[config.mk]
export PLATFORM = asap7
export DESIGN_NAME = layer_ram_fill_ctrl_flat
export DESIGN_NICKNAME = d
export VERILOG_FILES = /design/src/rtl/layer_ram_fill_ctrl_if.sv /design/src/rtl/layer_ram_fill_ctrl.sv /design/src/flat_wrapper.sv
export SDC_FILE = /design/constraint.sdc
export NUM_CORES = 1
export LEC_CHECK = 0
export BUFFER_PORTS_ARGS = -buffer_cell BUFx2_ASAP7_75t_R
export CORE_MARGIN = 2
export CORE_UTILIZATION = 45
export CORNER = TC
export DETAILED_ROUTE_END_ITERATION = 7
export GPL_TIMING_DRIVEN = 0
export PLACE_DENSITY = 0.74
export SLEW_MARGIN = 30
export SYNTH_ARGS = -nofsm -noshare
export SYNTH_HDL_FRONTEND = slang
export SYNTH_SLANG_ARGS = --single-unit
[constraint.sdc]
# times in ps, capacitances in fF
create_clock -name clk -period 429 [get_ports clk]
set_input_delay 64.35 -clock clk [delete_from_list [all_inputs] [get_ports clk]]
set_output_delay 64.35 -clock clk [all_outputs]
set_load 3 [all_outputs]
[src/rtl/layer_ram_fill_ctrl_if.sv]
// Bundle of request, response, cache and SDRAM burst signals for layer_ram_fill_ctrl.
// The master modport is the controller; the slave modport is its surroundings.
interface layer_ram_fill_ctrl_if #(
    parameter int ADDR_WIDTH_WORDS = 24,
    parameter int CACHE_DEPTH      = 32,
    parameter int MAX_LAYERS       = 32
);
    localparam int AW = ADDR_WIDTH_WORDS;
    localparam int LW = $clog2(MAX_LAYERS);
    localparam int CW = $clog2(CACHE_DEPTH);

    logic          req_valid;
    logic          req_ready;
    logic [LW-1:0] req_layer;
    logic [AW-1:0] req_addr;
    logic          rsp_valid;
    logic          rsp_ready;
    logic [15:0]   rsp_data;
    logic [LW-1:0] cache_layer;
    logic [AW-1:0] cache_addr;
    logic          cache_hit;
    logic [15:0]   cache_rd_data;
    logic          cache_write_en;
    logic [15:0]   cache_wr_data;
    logic          sdram_rd_req;
    logic [AW-1:0] sdram_rd_addr;
    logic [CW:0]   sdram_rd_len;
    logic          sdram_rd_ack;
    logic          sdram_rd_valid;
    logic [15:0]   sdram_rd_data;
    logic [15:0]   hit_count;
    logic [15:0]   miss_count;

    modport master (
        input  req_valid, req_layer, req_addr, rsp_ready,
        input  cache_hit, cache_rd_data,
        input  sdram_rd_ack, sdram_rd_valid, sdram_rd_data,
        output req_ready, rsp_valid, rsp_data,
        output cache_layer, cache_addr, cache_write_en, cache_wr_data,
        output sdram_rd_req, sdram_rd_addr, sdram_rd_len,
        output hit_count, miss_count
    );

    modport slave (
        output req_valid, req_layer, req_addr, rsp_ready,
        output cache_hit, cache_rd_data,
        output sdram_rd_ack, sdram_rd_valid, sdram_rd_data,
        input  req_ready, rsp_valid, rsp_data,
        input  cache_layer, cache_addr, cache_write_en, cache_wr_data,
        input  sdram_rd_req, sdram_rd_addr, sdram_rd_len,
        input  hit_count, miss_count
    );
endinterface

[src/rtl/layer_ram_fill_ctrl.sv]
// Layer RAM cache requester: probes the cache per request, and on a miss fills a whole
// slot from one SDRAM burst before answering with the first word of that burst.
module layer_ram_fill_ctrl #(
    parameter int ADDR_WIDTH_WORDS = 24,
    parameter int CACHE_DEPTH      = 32,
    parameter int MAX_LAYERS       = 32
) (
    input logic                  clk,
    input logic                  rst,
    layer_ram_fill_ctrl_if.master bus
);
    localparam int AW = ADDR_WIDTH_WORDS;
    localparam int LW = $clog2(MAX_LAYERS);
    localparam int CW = $clog2(CACHE_DEPTH);
    localparam logic [CW:0] BURST_LEN = (CW+1)'(CACHE_DEPTH);
    localparam logic [CW:0] LAST_CNT  = (CW+1)'(CACHE_DEPTH - 1);

    typedef enum logic [2:0] {
        IDLE,
        LOOKUP,
        REQ,
        FILL,
        RESPOND
    } state_t;

    state_t        state;
    state_t        state_next;
    logic [LW-1:0] lay_q;
    logic [AW-1:0] base_q;
    logic [CW:0]   cnt;
    logic [15:0]   rsp_data_q;
    logic [15:0]   hit_q;
    logic [15:0]   miss_q;

    always_ff @(posedge clk) begin
        if (rst) begin
            state <= IDLE;
        end else begin
            state <= state_next;
        end
    end

    // A word arriving in the cycle rst is high belongs to an abandoned burst and must never be written.
    always_comb begin
        state_next         = state;
        bus.req_ready      = 1'b0;
        bus.rsp_valid      = 1'b0;
        bus.cache_layer    = '0;
        bus.cache_addr     = '0;
        bus.cache_write_en = 1'b0;
        bus.cache_wr_data  = '0;
        bus.sdram_rd_req   = 1'b0;
        bus.sdram_rd_addr  = '0;
        case (state)
            IDLE: begin
                bus.req_ready = 1'b1;
                if (bus.req_valid) begin
                    state_next = LOOKUP;
                end
            end
            LOOKUP: begin
                bus.cache_layer = lay_q;
                bus.cache_addr  = base_q;
                state_next      = bus.cache_hit ? RESPOND : REQ;
            end
            REQ: begin
                bus.sdram_rd_req  = 1'b1;
                bus.sdram_rd_addr = base_q;
                if (bus.sdram_rd_ack) begin
                    state_next = FILL;
                end
            end
            FILL: begin
                bus.cache_layer = lay_q;
                bus.cache_addr  = base_q + AW'(cnt);
                if (bus.sdram_rd_valid) begin
                    bus.cache_write_en = !rst;
                    bus.cache_wr_data  = bus.sdram_rd_data;
                    if (cnt == LAST_CNT) begin
                        state_next = RESPOND;
                    end
                end
            end
            RESPOND: begin
                bus.rsp_valid = 1'b1;
                if (bus.rsp_ready) begin
                    state_next = IDLE;
                end
            end
            default: state_next = IDLE;
        endcase
    end

    always_ff @(posedge clk) begin
        if (rst) begin
            lay_q      <= '0;
            base_q     <= '0;
            cnt        <= '0;
            rsp_data_q <= '0;
            hit_q      <= '0;
            miss_q     <= '0;
        end else begin
            case (state)
                IDLE: begin
                    if (bus.req_valid) begin
                        lay_q  <= bus.req_layer;
                        base_q <= bus.req_addr;
                    end
                end
                LOOKUP: begin
                    if (bus.cache_hit) begin
                        rsp_data_q <= bus.cache_rd_data;
                        if (hit_q != 16'hFFFF) begin
                            hit_q <= hit_q + 16'd1;
                        end
                    end else if (miss_q != 16'hFFFF) begin
                        miss_q <= miss_q + 16'd1;
                    end
                end
                REQ: begin
                    cnt <= '0;
                end
                FILL: begin
                    if (bus.sdram_rd_valid) begin
                        if (cnt == '0) begin
                            rsp_data_q <= bus.sdram_rd_data;
                        end
                        cnt <= cnt + 1'b1;
                    end
                end
                default: ;
            endcase
        end
    end

    assign bus.rsp_data     = rsp_data_q;
    assign bus.sdram_rd_len = BURST_LEN;
    assign bus.hit_count    = hit_q;
    assign bus.miss_count   = miss_q;
endmodule

[src/flat_wrapper.sv]
// flat-port wrapper written by rule: the top's interface ports become plain ports
module layer_ram_fill_ctrl_flat 
#(
    parameter int ADDR_WIDTH_WORDS = 24,
    parameter int CACHE_DEPTH      = 32,
    parameter int MAX_LAYERS       = 32
)
  (clk, rst, bus_req_valid, bus_req_layer, bus_req_addr, bus_rsp_ready, bus_cache_hit, bus_cache_rd_data, bus_sdram_rd_ack, bus_sdram_rd_valid, bus_sdram_rd_data, bus_req_ready, bus_rsp_valid, bus_rsp_data, bus_cache_layer, bus_cache_addr, bus_cache_write_en, bus_cache_wr_data, bus_sdram_rd_req, bus_sdram_rd_addr, bus_sdram_rd_len, bus_hit_count, bus_miss_count);
  layer_ram_fill_ctrl_if #(.ADDR_WIDTH_WORDS(ADDR_WIDTH_WORDS), .CACHE_DEPTH(CACHE_DEPTH), .MAX_LAYERS(MAX_LAYERS)) bus_i ();
  input logic clk;
  input logic rst;
  input wire logic [$bits(bus_i.req_valid)-1:0] bus_req_valid;
  input wire logic [$bits(bus_i.req_layer)-1:0] bus_req_layer;
  input wire logic [$bits(bus_i.req_addr)-1:0] bus_req_addr;
  input wire logic [$bits(bus_i.rsp_ready)-1:0] bus_rsp_ready;
  input wire logic [$bits(bus_i.cache_hit)-1:0] bus_cache_hit;
  input wire logic [$bits(bus_i.cache_rd_data)-1:0] bus_cache_rd_data;
  input wire logic [$bits(bus_i.sdram_rd_ack)-1:0] bus_sdram_rd_ack;
  input wire logic [$bits(bus_i.sdram_rd_valid)-1:0] bus_sdram_rd_valid;
  input wire logic [$bits(bus_i.sdram_rd_data)-1:0] bus_sdram_rd_data;
  output wire logic [$bits(bus_i.req_ready)-1:0] bus_req_ready;
  output wire logic [$bits(bus_i.rsp_valid)-1:0] bus_rsp_valid;
  output wire logic [$bits(bus_i.rsp_data)-1:0] bus_rsp_data;
  output wire logic [$bits(bus_i.cache_layer)-1:0] bus_cache_layer;
  output wire logic [$bits(bus_i.cache_addr)-1:0] bus_cache_addr;
  output wire logic [$bits(bus_i.cache_write_en)-1:0] bus_cache_write_en;
  output wire logic [$bits(bus_i.cache_wr_data)-1:0] bus_cache_wr_data;
  output wire logic [$bits(bus_i.sdram_rd_req)-1:0] bus_sdram_rd_req;
  output wire logic [$bits(bus_i.sdram_rd_addr)-1:0] bus_sdram_rd_addr;
  output wire logic [$bits(bus_i.sdram_rd_len)-1:0] bus_sdram_rd_len;
  output wire logic [$bits(bus_i.hit_count)-1:0] bus_hit_count;
  output wire logic [$bits(bus_i.miss_count)-1:0] bus_miss_count;
  assign bus_i.req_valid = bus_req_valid;
  assign bus_i.req_layer = bus_req_layer;
  assign bus_i.req_addr = bus_req_addr;
  assign bus_i.rsp_ready = bus_rsp_ready;
  assign bus_i.cache_hit = bus_cache_hit;
  assign bus_i.cache_rd_data = bus_cache_rd_data;
  assign bus_i.sdram_rd_ack = bus_sdram_rd_ack;
  assign bus_i.sdram_rd_valid = bus_sdram_rd_valid;
  assign bus_i.sdram_rd_data = bus_sdram_rd_data;
  assign bus_req_ready = bus_i.req_ready;
  assign bus_rsp_valid = bus_i.rsp_valid;
  assign bus_rsp_data = bus_i.rsp_data;
  assign bus_cache_layer = bus_i.cache_layer;
  assign bus_cache_addr = bus_i.cache_addr;
  assign bus_cache_write_en = bus_i.cache_write_en;
  assign bus_cache_wr_data = bus_i.cache_wr_data;
  assign bus_sdram_rd_req = bus_i.sdram_rd_req;
  assign bus_sdram_rd_addr = bus_i.sdram_rd_addr;
  assign bus_sdram_rd_len = bus_i.sdram_rd_len;
  assign bus_hit_count = bus_i.hit_count;
  assign bus_miss_count = bus_i.miss_count;
  layer_ram_fill_ctrl #(.ADDR_WIDTH_WORDS(ADDR_WIDTH_WORDS), .CACHE_DEPTH(CACHE_DEPTH), .MAX_LAYERS(MAX_LAYERS)) u_core (.clk(clk), .rst(rst), .bus(bus_i));
endmodule
After elaboration in Yosys (flattened, before gate mapping)
Cells that the tools add are included.

Register bits after elaboration: 86. Output and inout bits: 127.

Add/subtract/negate cells: 4. Eq/ne operators: 14. Mux-type cells: 23. Bitwise operators: 1. Reduce and logical (&&, ||, !) cells: 12.

Operators by type and width (number): $mux W16 (5); $pmux W24 S2 (1); $add A16 B1 Y16 const B (2); $ne A16 B16 Y1 const B (2); $pmux W16 S2 (1); $add A24 B6 Y24 (1); $mux W24 (1); $mux W3 (6); $pmux W3 S5 (1); $pmux W6 S2 (1); $ne A2 B2 Y1 const B (5); $add A6 B1 Y6 const B (1); $eq A3 B2 Y1 const B (2); $eq A6 B5 Y1 const B (1); $logic_not A6 Y1 (1); $mux W6 (1); $reduce_and A3 Y1 (2); $mux W1 (5); $mux W5 (1); $reduce_and A5 Y1 (1); $ne A2 B1 Y1 const B (2); $reduce_and A2 Y1 (2); $reduce_and A4 Y1 (1); $reduce_bool A2 Y1 (2); 6 further kinds (6).

Longest topological paths before layout
Gate-level depths: netlist of the first run.

Depth after elaboration: 4. Depth in mapped cells: 9. Depth with buffers taken out: 7.

Least setup slack after synthesis of the first run
OpenSTA, ideal clock, no wires.

Kind: register -> output. Start point: register u_core.cnt[0]. End point: output bus_cache_addr[22]. Arrival: 326.2 ps. Required time: 364.6 ps. Path slack: 38.4 ps. Cell stages (with the launch flop): 10. Path through: DFFHQNx1 -> BUFx2 -> NOR2x1 -> FAx1 -> MAJx2 -> OA221x2 -> OR2x2 -> BUFx2 -> OR3x1 -> AND3x2.

Longest elaborated chain between the ends: 2.

RTL lines: start: declaration (line layer_ram_fill_ctrl.sv:30) `logic [CW:0] cnt;`; start signal: assignment (line layer_ram_fill_ctrl.sv:128) `cnt <= cnt + 1'b1;`; $add A24 B6 Y24 (line layer_ram_fill_ctrl.sv:75) `bus.cache_addr = base_q + AW'(cnt);`; $pmux W24 S2 (line layer_ram_fill_ctrl.sv:54) `case (state)`; end: declaration (line flat_wrapper.sv:25) `output wire logic [$bits(bus_i.cache_addr)-1:0] bus_cache_addr;`.

Every way passes these cells.

Final worst setup path of the first run
Start point: register u_core.cnt[0]. End point: output bus_cache_addr[6].

The elaborated chain is that of the path after synthesis.

==> impl_results.md, run 1 <==
* DRT Pass-1 Iters at 4
* HPWL Detailed at 1886 um
* Ratio of cells with drive above 1 in the final layout at 0.4984
* Dpl cells at 992
* # fillers at 1034
* Worst Tran Pin Value at 67.38 ps
* Critical Path, Cell by Cell: BUFx6f > NOR2x2 > FAx1 > MAJx2 > OA221x2 > OR3x2 > XOR2x2 > AND2x4 > BUFx6f
* Post-layout nets at 995
* Avg Inst Size Synth at 0.1165 um2
* Max stage delay on crit path at 60 ps
* Synth-to-layout area growth at 27.69%
* Initial drt markers at 165
* Vias after detailed routing at 7455
* Main synth FF type: DFFHQNx1
* Worst setup margin at -16.04 ps
* Cell taking the most area after synthesis: DFFHQNx1
* Finished Layout Cells at 1029
* Total of max-cap violations at 0
* Synthesized area at 82.03 um2
* First-pass GRT wire length at 3622 um
* Max Clk Rate at 2.247 GHz
* M4 routed WL at 274 um
* IO Count at 195
* Routed wl M3 at 1132 um
* Slew Limit Headroom at 0.7894
* Final GP Congestion at 0.5810
* Initial Util at 0.4611
* Post-synth top area share at 0.3057
* Wire length per cell at 2.346 um
* Wl on M2 at 802 um
* Root buffer cell: BUFx4
* Period utilization at 1.037
* Top layer in use: M5
* Commonest cells in the netlist: 86 x DFFHQNx1, 83 x INVx1, 62 x BUFx2
* Vias per cell at 7.245
* Mapped Cells at 704
* Multi-input gate area at 48.68 um2
* Worst IR Drop VDD at 2548 uV
* Seq/Total Area, Yosys at 0.3057
* CP required at 365 ps
* Total area of sequential cells at 25.08 um2
* Post-synth cell types at 41
* Cell Pwr Density at 9330 mW/mm2
* Diode count at 0
* Hold Vio Cnt, Final at 0
* Tightest Hold Check Type: primary input to flop
* Setup_tns at -148.8 ps
* Failing checks: setup timing
* Post-synthesis register bit count at 86
* GRT Overall Usage at 0.09281
* Row Count at 49
* Die W at 17.50 um
* Most frequent cell after synthesis: DFFHQNx1
* Yosys warns at 1
* Total power at 0.9773 mW
* Final ANT Viol Nets at 0
* Max Root-Sink Buffers at 2
* GRT overflow at 0
* Top cell by count, worst path: BUFx6f
* Routed Wire Length at 2414 um
* Core Box Area at 177.9 um2
* Worst skew pair latency at 67 ps
* Clock sink count at 86
* Synth area leaders: DFFHQNx1 31%, OA211x2 8.4%, AND2x2 5.5%, BUFx2 5.5%, AND3x1 4.9%
* Vias in the first global route at 6771
* Arr. time, crit path at 381 ps
* CP Capture Type: primary output
* Setup Crit Path Kind: flop to primary output
* Buffers on Ports at 186
* Worst-path fanout max at 6
* # setup viols final at 17
* Leakage power at 110.4 nW
* Post-synth ARST share at 0
* Remaining routing DRC violations at 0
* TritonCTS Buffers at 9
* Period minus WS final at 445.0 ps
* Worst-path clk slew at 27 ps
* Status: finished, violations left
* Slew Limit Fails at 0
* Skew final at 4.495 ps
* H-tree depth reported by CTS at 3
* Die area at 306.3 um2
* Clock tree from TritonCTS: built
* Largest net degree at the start of global routing at 18
* CP max-delay cell: DFFHQNx1
* RSZ-0062 raised after global routing: true
* Crit start category: flop
* Die Y at 17.50 um
worst max-delay path, delay by kind of cell, from the launching register on:
family / cells / cell delay (ps)
xor+xnor: 1 / 40
simple gates: 3 / 76
flops: 1 / 60
buf+inv: 2 / 40
fa+ha+maj: 2 / 61
compound gates: 1 / 36
stage by stage:
step	hold slack [ps]	cell area, um2	util	setup WS [ps]
after floorplan	54.26	82.20	-	38.42
after global placement	57.10	98.62	0.5544	-3.966
after detailed placement	56.87	98.62	0.5544	-5.546
after CTS	24.58	103.9	0.5841	-21.72
after global routing	20.88	104.7	0.5888	-27.91
final	24.59	104.7	0.5888	-16.04
placed cells by master, fill, tap and decap left out, drive strengths merged, types with 14 or more instances in the layout:
cell and instances:
DFFHQN 86, OR4 19, AND3 48, AND2 52, NAND2 46, BUF 286
NOR2 34, AO21 45, INV 85, OR3 30, XNOR2 16, OA21 14
OAI21 24, OR5 21, OA211 59
routing by layer:
metal / up-vias / GRT usage
M1: 2872 / -
M2: 3860 / 0.1872
M3: 546 / 0.1825
M4: 177 / 0.03957
M5: 0 / 0.04495
M6: 0 / 0
M7: - / 0
sequential cells by signal, summed over array words and instances (netlist names):
name                   flops
u_core.bus.miss_count     16
u_core.base_q             24
u_core.lay_q               5
u_core.cnt                 6
u_core.bus.rsp_data       16
u_core.bus.hit_count      16
u_core.state               3
where the power goes:
| group | total, mW | internal (mW) | switching [mW] | leakage (nW) |
|---|---|---|---|---|
| logic | 0.446 | 0.200 | 0.246 | 88.5 |
| clock network | 0.175 | 0.0880 | 0.0866 | 2.82 |
| registers | 0.356 | 0.317 | 0.0390 | 19.1 |
| total | 0.977 | 0.606 | 0.372 | 110 |
path summary, 6_finish.rpt:
kind,start,end,slack (ps),depth (start not counted)
setup / recovery,u_core.cnt[0],bus_cache_addr[6],-16,9
hold / removal,rst,u_core.bus.miss_count[14],25,3
setup reg to reg,u_core.bus.hit_count[0],u_core.bus.hit_count[3],105,6
hold reg to reg,u_core.bus.miss_count[15],u_core.bus.miss_count[14],57,1
area by class of cell:
cell class / count / area share
clock buffers: 14 / 0.01823
clock inverters: 2 / 0.002088
repair buffers: 210 / 0.1620
multi-input cells: 468 / 0.4648
tie cells: 6 / 0.002506
inverters: 83 / 0.03536
plain buffers: 62 / 0.04830
well taps: 98 / 0.02728
flip-flops and latches: 86 / 0.2394
cell families (layout without fill, tap and decap cells):
| kind of cell | Yosys count | count (layout) | synth area share |
|---|---|---|---|
| buffers and inverters | 149 | 371 | 0.1050 |
| xor gates and xnor gates | 18 | 18 | 0.03519 |
| DFF | 86 | 86 | 0.3057 |
| and+or+nand+nor | 278 | 278 | 0.3155 |
| other | 2 | 6 | 0.001066 |
| adders and majority gates | 3 | 3 | 0.005688 |
| AOI/OAI and AO/OA | 168 | 169 | 0.2318 |
what timing repair did:
action                                  in CTS  in global routing
cloned                                       2                  0
hold buffers                                 0                  0
setup buffers                               20                  4
resized for setup                           48                 26
pin swaps                                   25                 29
endpoints found under the setup margin      29                 39
No activity file was read; power rests on OpenSTA's default activity.
==> run 2, diff against run 1 <==
--- a/config.mk
+++ b/config.mk
@@ -7,11 +7,12 @@
 export LEC_CHECK = 0
 export BUFFER_PORTS_ARGS = -buffer_cell BUFx2_ASAP7_75t_R
 export CORE_MARGIN = 2
-export CORE_UTILIZATION = 45
+export CORE_UTILIZATION = 53
 export CORNER = TC
+export CTS_CLUSTER_DIAMETER = 8
 export DETAILED_ROUTE_END_ITERATION = 7
 export GPL_TIMING_DRIVEN = 0
-export PLACE_DENSITY = 0.74
+export PLACE_DENSITY = 0.84
 export SLEW_MARGIN = 30
 export SYNTH_ARGS = -nofsm -noshare
 export SYNTH_HDL_FRONTEND = slang
==> impl_results.md, run 2 (same netlist as run 1, synthesis figures left out) <==
* Max Root-Sink Buffers at 2
* Slew Limit Headroom at 0.7584
* Clock tree from TritonCTS: built
* GRT overflow at 0
* Slew Limit Fails at 0
* Top cell by count, worst path: BUFx6f
* Cell count of the worst reg-to-reg path at 10
* Root buffer cell: BUFx4
* Period minus WS final at 444.0 ps
* Post-layout nets at 993
* Max Clk Rate at 2.252 GHz
* HPWL Detailed at 1825 um
* Crit Reg-Reg Startpoint: u_core.cnt[1]
* DRT Pass-1 Iters at 4
* Vias in the first global route at 6733
* Max reg flops at 24
* Arr. time, crit path at 380 ps
* Hold-critical path depth at 2
* Setup Crit Path Kind: flop to primary output
* GRT Overall Usage at 0.1010
* Core Box Area at 150.2 um2
* Vias after detailed routing at 7447
* M4 routed WL at 310 um
* Most frequent cells in the layout: 215 x BUFx2, 86 x DFFHQNx1, 78 x INVx1
* Post-route cell area at 104.4 um2
* IO Count at 195
* Initial drt markers at 266
* Row Count at 45
* Clock sink count at 86
* Worst-path clk slew at 26 ps
* Worst setup margin at -14.96 ps
* Wire length per cell at 2.289 um
* Commonest non-fill, non-tap cell in the layout: BUFx2
* # setup viols final at 15
* Leakage power at 110.1 nW
* Skew final at 4.161 ps
* Diode count at 0
* R2R Path End: u_core.bus.rsp_data[14]
* TritonCTS Buffers at 9
* Ratio of cells with drive above 1 in the final layout at 0.4957
* Wl on M2 at 729 um
* First-pass GRT wire length at 3472 um
* Die Y at 16.44 um
* Status: finished, violations left
* Initial Util at 0.5459
* CP Capture Type: primary output
* Hold Vio Cnt, Final at 0
* Synth-to-layout area growth at 27.25%
* Tightest Hold Check Type: primary input to flop
* Cell Pwr Density at 9360 mW/mm2
* Period utilization at 1.035
* Final GP Congestion at 0.5869
* Remaining routing DRC violations at 0
* Largest net degree at the start of global routing at 18
* Final ANT Viol Nets at 0
* Routed Wire Length at 2330 um
* Hold Crit Start: bus_req_addr[7]
* Die W at 16.44 um
* WHS Endpoint: u_core.base_q[7]
* Buffers on Ports at 186
* Post-DP Area at 98.39 um2
* CP max-delay cell: DFFHQNx1
* Crit start category: flop
* Reg with most FFs: u_core.base_q
* Max stage delay on crit path at 61 ps
* RSZ-0062 raised after global routing: true
* CP required at 365 ps
* Critical Path, Cell by Cell: BUFx6f > NOR2x2 > FAx1 > MAJx2 > OA221x2 > OR3x2 > XOR2x2 > AND2x4 > BUFx6f
* Worst-path fanout max at 6
* H-tree depth reported by CTS at 3
* Die area at 270.3 um2
* Total of max-cap violations at 0
* Worst Tran Pin Value at 77.32 ps
* Routed wl M3 at 1094 um
* Setup_tns at -157.0 ps
* Failing checks: setup timing
* Worst skew pair latency at 66 ps
* R2R Setup Slk at 99 ps
* Worst IR Drop VDD at 3962 uV
* Vias per cell at 7.315
run 2: cell types whose count changed in the layout (fill, tap and decap cells not counted), moves of 2 or more:
| cell | before | now |
|---|---|---|
| BUFx3 | 47 | 38 |
| BUFx6f | 13 | 16 |
| BUFx10 | 2 | 0 |
| BUFx2 | 211 | 215 |
run 2: layer usage:
layer / GRT usage / vias to the layer above / part of all wire
M5: 0.04879 / 0 / 0.084
M7: 0 / - / 0
M2: 0.2026 / 3815 / 0.31
M6: 0 / 0 / 0
M1: - / 2867 / -
M4: 0.03933 / 163 / 0.13
M3: 0.2028 / 602 / 0.47
run 2: worst max path at each step:
stage | depth (start not counted) | to | startpoint | slack, ps
finish | 9 | bus_cache_addr[6] | u_core.cnt[0] | -15
global placement | 10 | bus_cache_addr[22] | u_core.cnt[0] | -0.08
detailed placement | 10 | bus_cache_addr[22] | u_core.cnt[0] | -2
global route | 9 | bus_cache_addr[6] | u_core.cnt[0] | -28
CTS | 9 | bus_cache_addr[6] | u_core.cnt[0] | -17
floorplan | 9 | bus_cache_addr[22] | u_core.cnt[0] | 38
run 2: layout make-up:
class                           instances  area [um2]
Clock buffer                           14       2.056
Tap cell                               90       2.624
Fill cell                             827       45.87
Sequential cell                        86       25.08
Inverter                               83       3.703
Tie cell                                6      0.2624
Buffer                                 61       5.161
Timing Repair Buffer                  209       16.81
Clock inverter                          1     0.07290
Multi-Input combinational cell        468       48.61
run 2: stage by stage:
step           power [mW]  std cells  setup slack [ps]  hold WS (ps)    util
6_report           0.9770       1018            -14.96         27.70  0.6947
5_1_grt             1.006       1018            -28.35         23.34  0.6947
4_1_cts            0.9728       1017            -17.30         26.39  0.6886
3_5_place_dp       0.7902        984            -1.693         57.50  0.6548
3_3_place_gp       0.7874        984          -0.08438         56.88  0.6548
2_1_floorplan      0.6943        708             38.42         54.26       -
run 2: report_power, final:
group	leakage [nW]	internal (mW)	total, mW	switching (mW)
logic	88.2	0.201	0.445	0.244
clock network	2.86	0.0937	0.174	0.0803
registers	19.1	0.317	0.358	0.0405
total	110	0.612	0.977	0.365
run 2: worst max-delay path, delay by kind of cell, from the launching register on:
family | cells | cell delay [ps]
buf+inv | 2 | 40
flops | 1 | 61
compound gates | 1 | 35
fa+ha+maj | 2 | 61
simple gates | 3 | 77
xor+xnor | 1 | 39
run 2: timing repair:
action | in CTS | in global routing
setup endpoints to repair | 29 | 28
hold buffers | 0 | 0
setup buffers | 19 | 3
resized for setup | 46 | 21
pin swaps | 18 | 20
cloned | 1 | 1
==> run 3, diff against run 2 <==
--- a/config.mk
+++ b/config.mk
@@ -13,6 +13,7 @@
 export DETAILED_ROUTE_END_ITERATION = 7
 export GPL_TIMING_DRIVEN = 0
 export PLACE_DENSITY = 0.84
+export SETUP_SLACK_MARGIN = 2.0
 export SLEW_MARGIN = 30
 export SYNTH_ARGS = -nofsm -noshare
 export SYNTH_HDL_FRONTEND = slang
==> constraint.sdc (replaced) <==
# times in ps, capacitances in fF
create_clock -name clk -period 429 [get_ports clk]
set_input_delay 21.45 -clock clk [delete_from_list [all_inputs] [get_ports clk]]
set_output_delay 21.45 -clock clk [all_outputs]
set_load 3 [all_outputs]
==> impl_results.md, run 3 (same netlist as run 1, synthesis figures left out) <==
* Crit start category: flop
* DP Worst Slack at 41.21 ps
* Setup Crit Path Kind: flop to primary output
* Ratio of cells with drive above 1 in the final layout at 0.5119
* Commonest non-fill, non-tap cell in the layout: BUFx2
* CP bufs+invs at 3
* Slew Limit Headroom at 0.7593
* Vias in the first global route at 6766
* CP Capture Type: primary output
* Hold Vio Cnt, Final at 0
* Post-layout nets at 1034
* Critical path depth at 10
* RSZ-0062 raised after global routing: true
* Die Y at 16.44 um
* Max Root-Sink Buffers at 2
* GRT Overall Usage at 0.1003
* Final GP Congestion at 0.5869
* Worst setup margin at 7.968 ps
* Vias per cell at 7.248
* Top cell by count, worst path: BUFx6f
* Leakage power at 106.1 nW
* Die area at 270.3 um2
* Worst IR Drop VDD at 3833 uV
* CP max-delay cell: DFFHQNx1
* Skew final at 4.479 ps
* HPWL Detailed at 1825 um
* Most frequent cells in the layout: 291 x BUFx2, 86 x DFFHQNx1, 82 x INVx1
* Remaining routing DRC violations at 0
* Row Count at 45
* Initial Util at 0.5459
* Max reg flops at 24
* Buffers on Ports at 186
* Diode count at 0
* Total of max-cap violations at 0
* # setup viols final at 0
* Worst skew pair latency at 66 ps
* Wire length per cell at 2.254 um
* Routed Wire Length at 2387 um
* Critical Path, Cell by Cell: BUFx6f > NOR2x1 > FAx1 > MAJx2 > OA221x2 > OR2x2 > BUFx6f > OR3x1 > AND3x2 > BUFx2
* Largest net degree at the start of global routing at 14
* Worst Tran Pin Value at 77.03 ps
* Cell Pwr Density at 9227 mW/mm2
* CP required at 408 ps
* Period minus WS final at 421.0 ps
* Max Clk Rate at 2.375 GHz
* Post-route cell area at 105.4 um2
* Post-DP Area at 98.39 um2
* Tightest Hold Check Type: primary input to flop
* Die W at 16.44 um
* Period utilization at 0.9814
* Initial drt markers at 230
* Root buffer cell: BUFx4
* Reg with most FFs: u_core.base_q
* H-tree depth reported by CTS at 3
* Max stage delay on crit path at 60 ps
* Clock tree from TritonCTS: built
* Arr. time, crit path at 400 ps
* Top Family by Delay on Critical Path: simple AND/OR/NAND/NOR gates
* Worst-path fanout max at 6
* Core Box Area at 150.2 um2
* GRT overflow at 0
* TritonCTS Buffers at 9
* Final ANT Viol Nets at 0
* IO Count at 195
* Hold-critical path depth at 3
* Synth-to-layout area growth at 28.46%
* Worst-path clk slew at 27 ps
* Cell count of the worst reg-to-reg path at 8
* DRT Pass-1 Iters at 4
* Slew Limit Fails at 0
* First-pass GRT wire length at 3466 um
* Vias after detailed routing at 7676
* Status: complete, no violations
* Clock sink count at 86
==> run 3: cell count changes in the layout (fill, tap and decap cells not counted), moves of 3 or more <==
cell / delta
BUFx2: +76
BUFx3: -20
BUFx6f: -11
INVx1: +4
INVx2: -4
BUFx12f: -3
==> run 3: where the power goes <==
part	internal, mW	total (mW)	switching, mW
Combinational	0.194	0.437	0.243
Sequential	0.317	0.360	0.0427
Clock	0.0937	0.176	0.0818
Total	0.605	0.972	0.367
==> run 3: worst paths after layout <==
| path | start | slack, ps | endpoint |
|---|---|---|---|
| worst min-delay path | bus_cache_rd_data[3] | 2 | u_core.bus.rsp_data[3] |
| worst max register to register | u_core.state[2] | 103 | u_core.bus.rsp_data[14] |
| worst min register to register | u_core.bus.miss_count[15] | 57 | u_core.bus.miss_count[14] |
| worst max-delay path | u_core.cnt[0] | 8 | bus_cache_addr[22] |
==> run 3: routing by layer <==
metal	GRT usage	wire [um]	vias to the layer above
M7	0	0	-
M6	0	0	0
M5	0.04424	195	0
M4	0.03801	319	175
M3	0.2053	1125	669
M2	0.2012	746	3886
M1	-	-	2946
==> run 3: per-stage QoR <==
stage	instances	total power, mW	hold slack (ps)	util	setup TNS (ps)
global placement	984	0.7874	56.88	0.6548	0
finish	1059	0.9722	1.665	0.7013	0
floorplan	708	0.6943	30.68	-	0
detailed placement	984	0.7902	57.39	0.6548	0
CTS	1032	0.9620	0.6236	0.6862	0
global route	1059	0.9978	0.1404	0.7013	-16.93
==> run 3: what timing repair did <==
| item | CTS | global route |
|---|---|---|
| hold buffers | 31 | 15 |
| gates cloned | 0 | 1 |
| hold endpoints to repair | 31 | 15 |
| gates resized for setup | 6 | 6 |
| endpoints found under the setup margin | 10 | 10 |
| pin swaps | 2 | 4 |
| setup buffers | 2 | 11 |
==> run 3: worst register-to-register path, delay by kind of cell, from the launching register on <==
kind                   cells  stage delay, ps
buffers and inverters      4             133
AO/OA/AOI/OAI              2              72
AND/OR/NAND/NOR            2              57
flip-flops                 1              52
==> run 3: layout make-up <==
| class | count | area (um2) |
|---|---|---|
| plain buffers | 66 | 5.220 |
| clock buffers | 14 | 2.056 |
| clock inverters | 1 | 0.07290 |
| fillers | 817 | 44.88 |
| inverters | 83 | 3.645 |
| multi-input cells | 467 | 48.26 |
| flip-flops and latches | 86 | 25.08 |
| well taps | 90 | 2.624 |
| tie cells | 6 | 0.2624 |
| repair buffers | 246 | 18.15 |
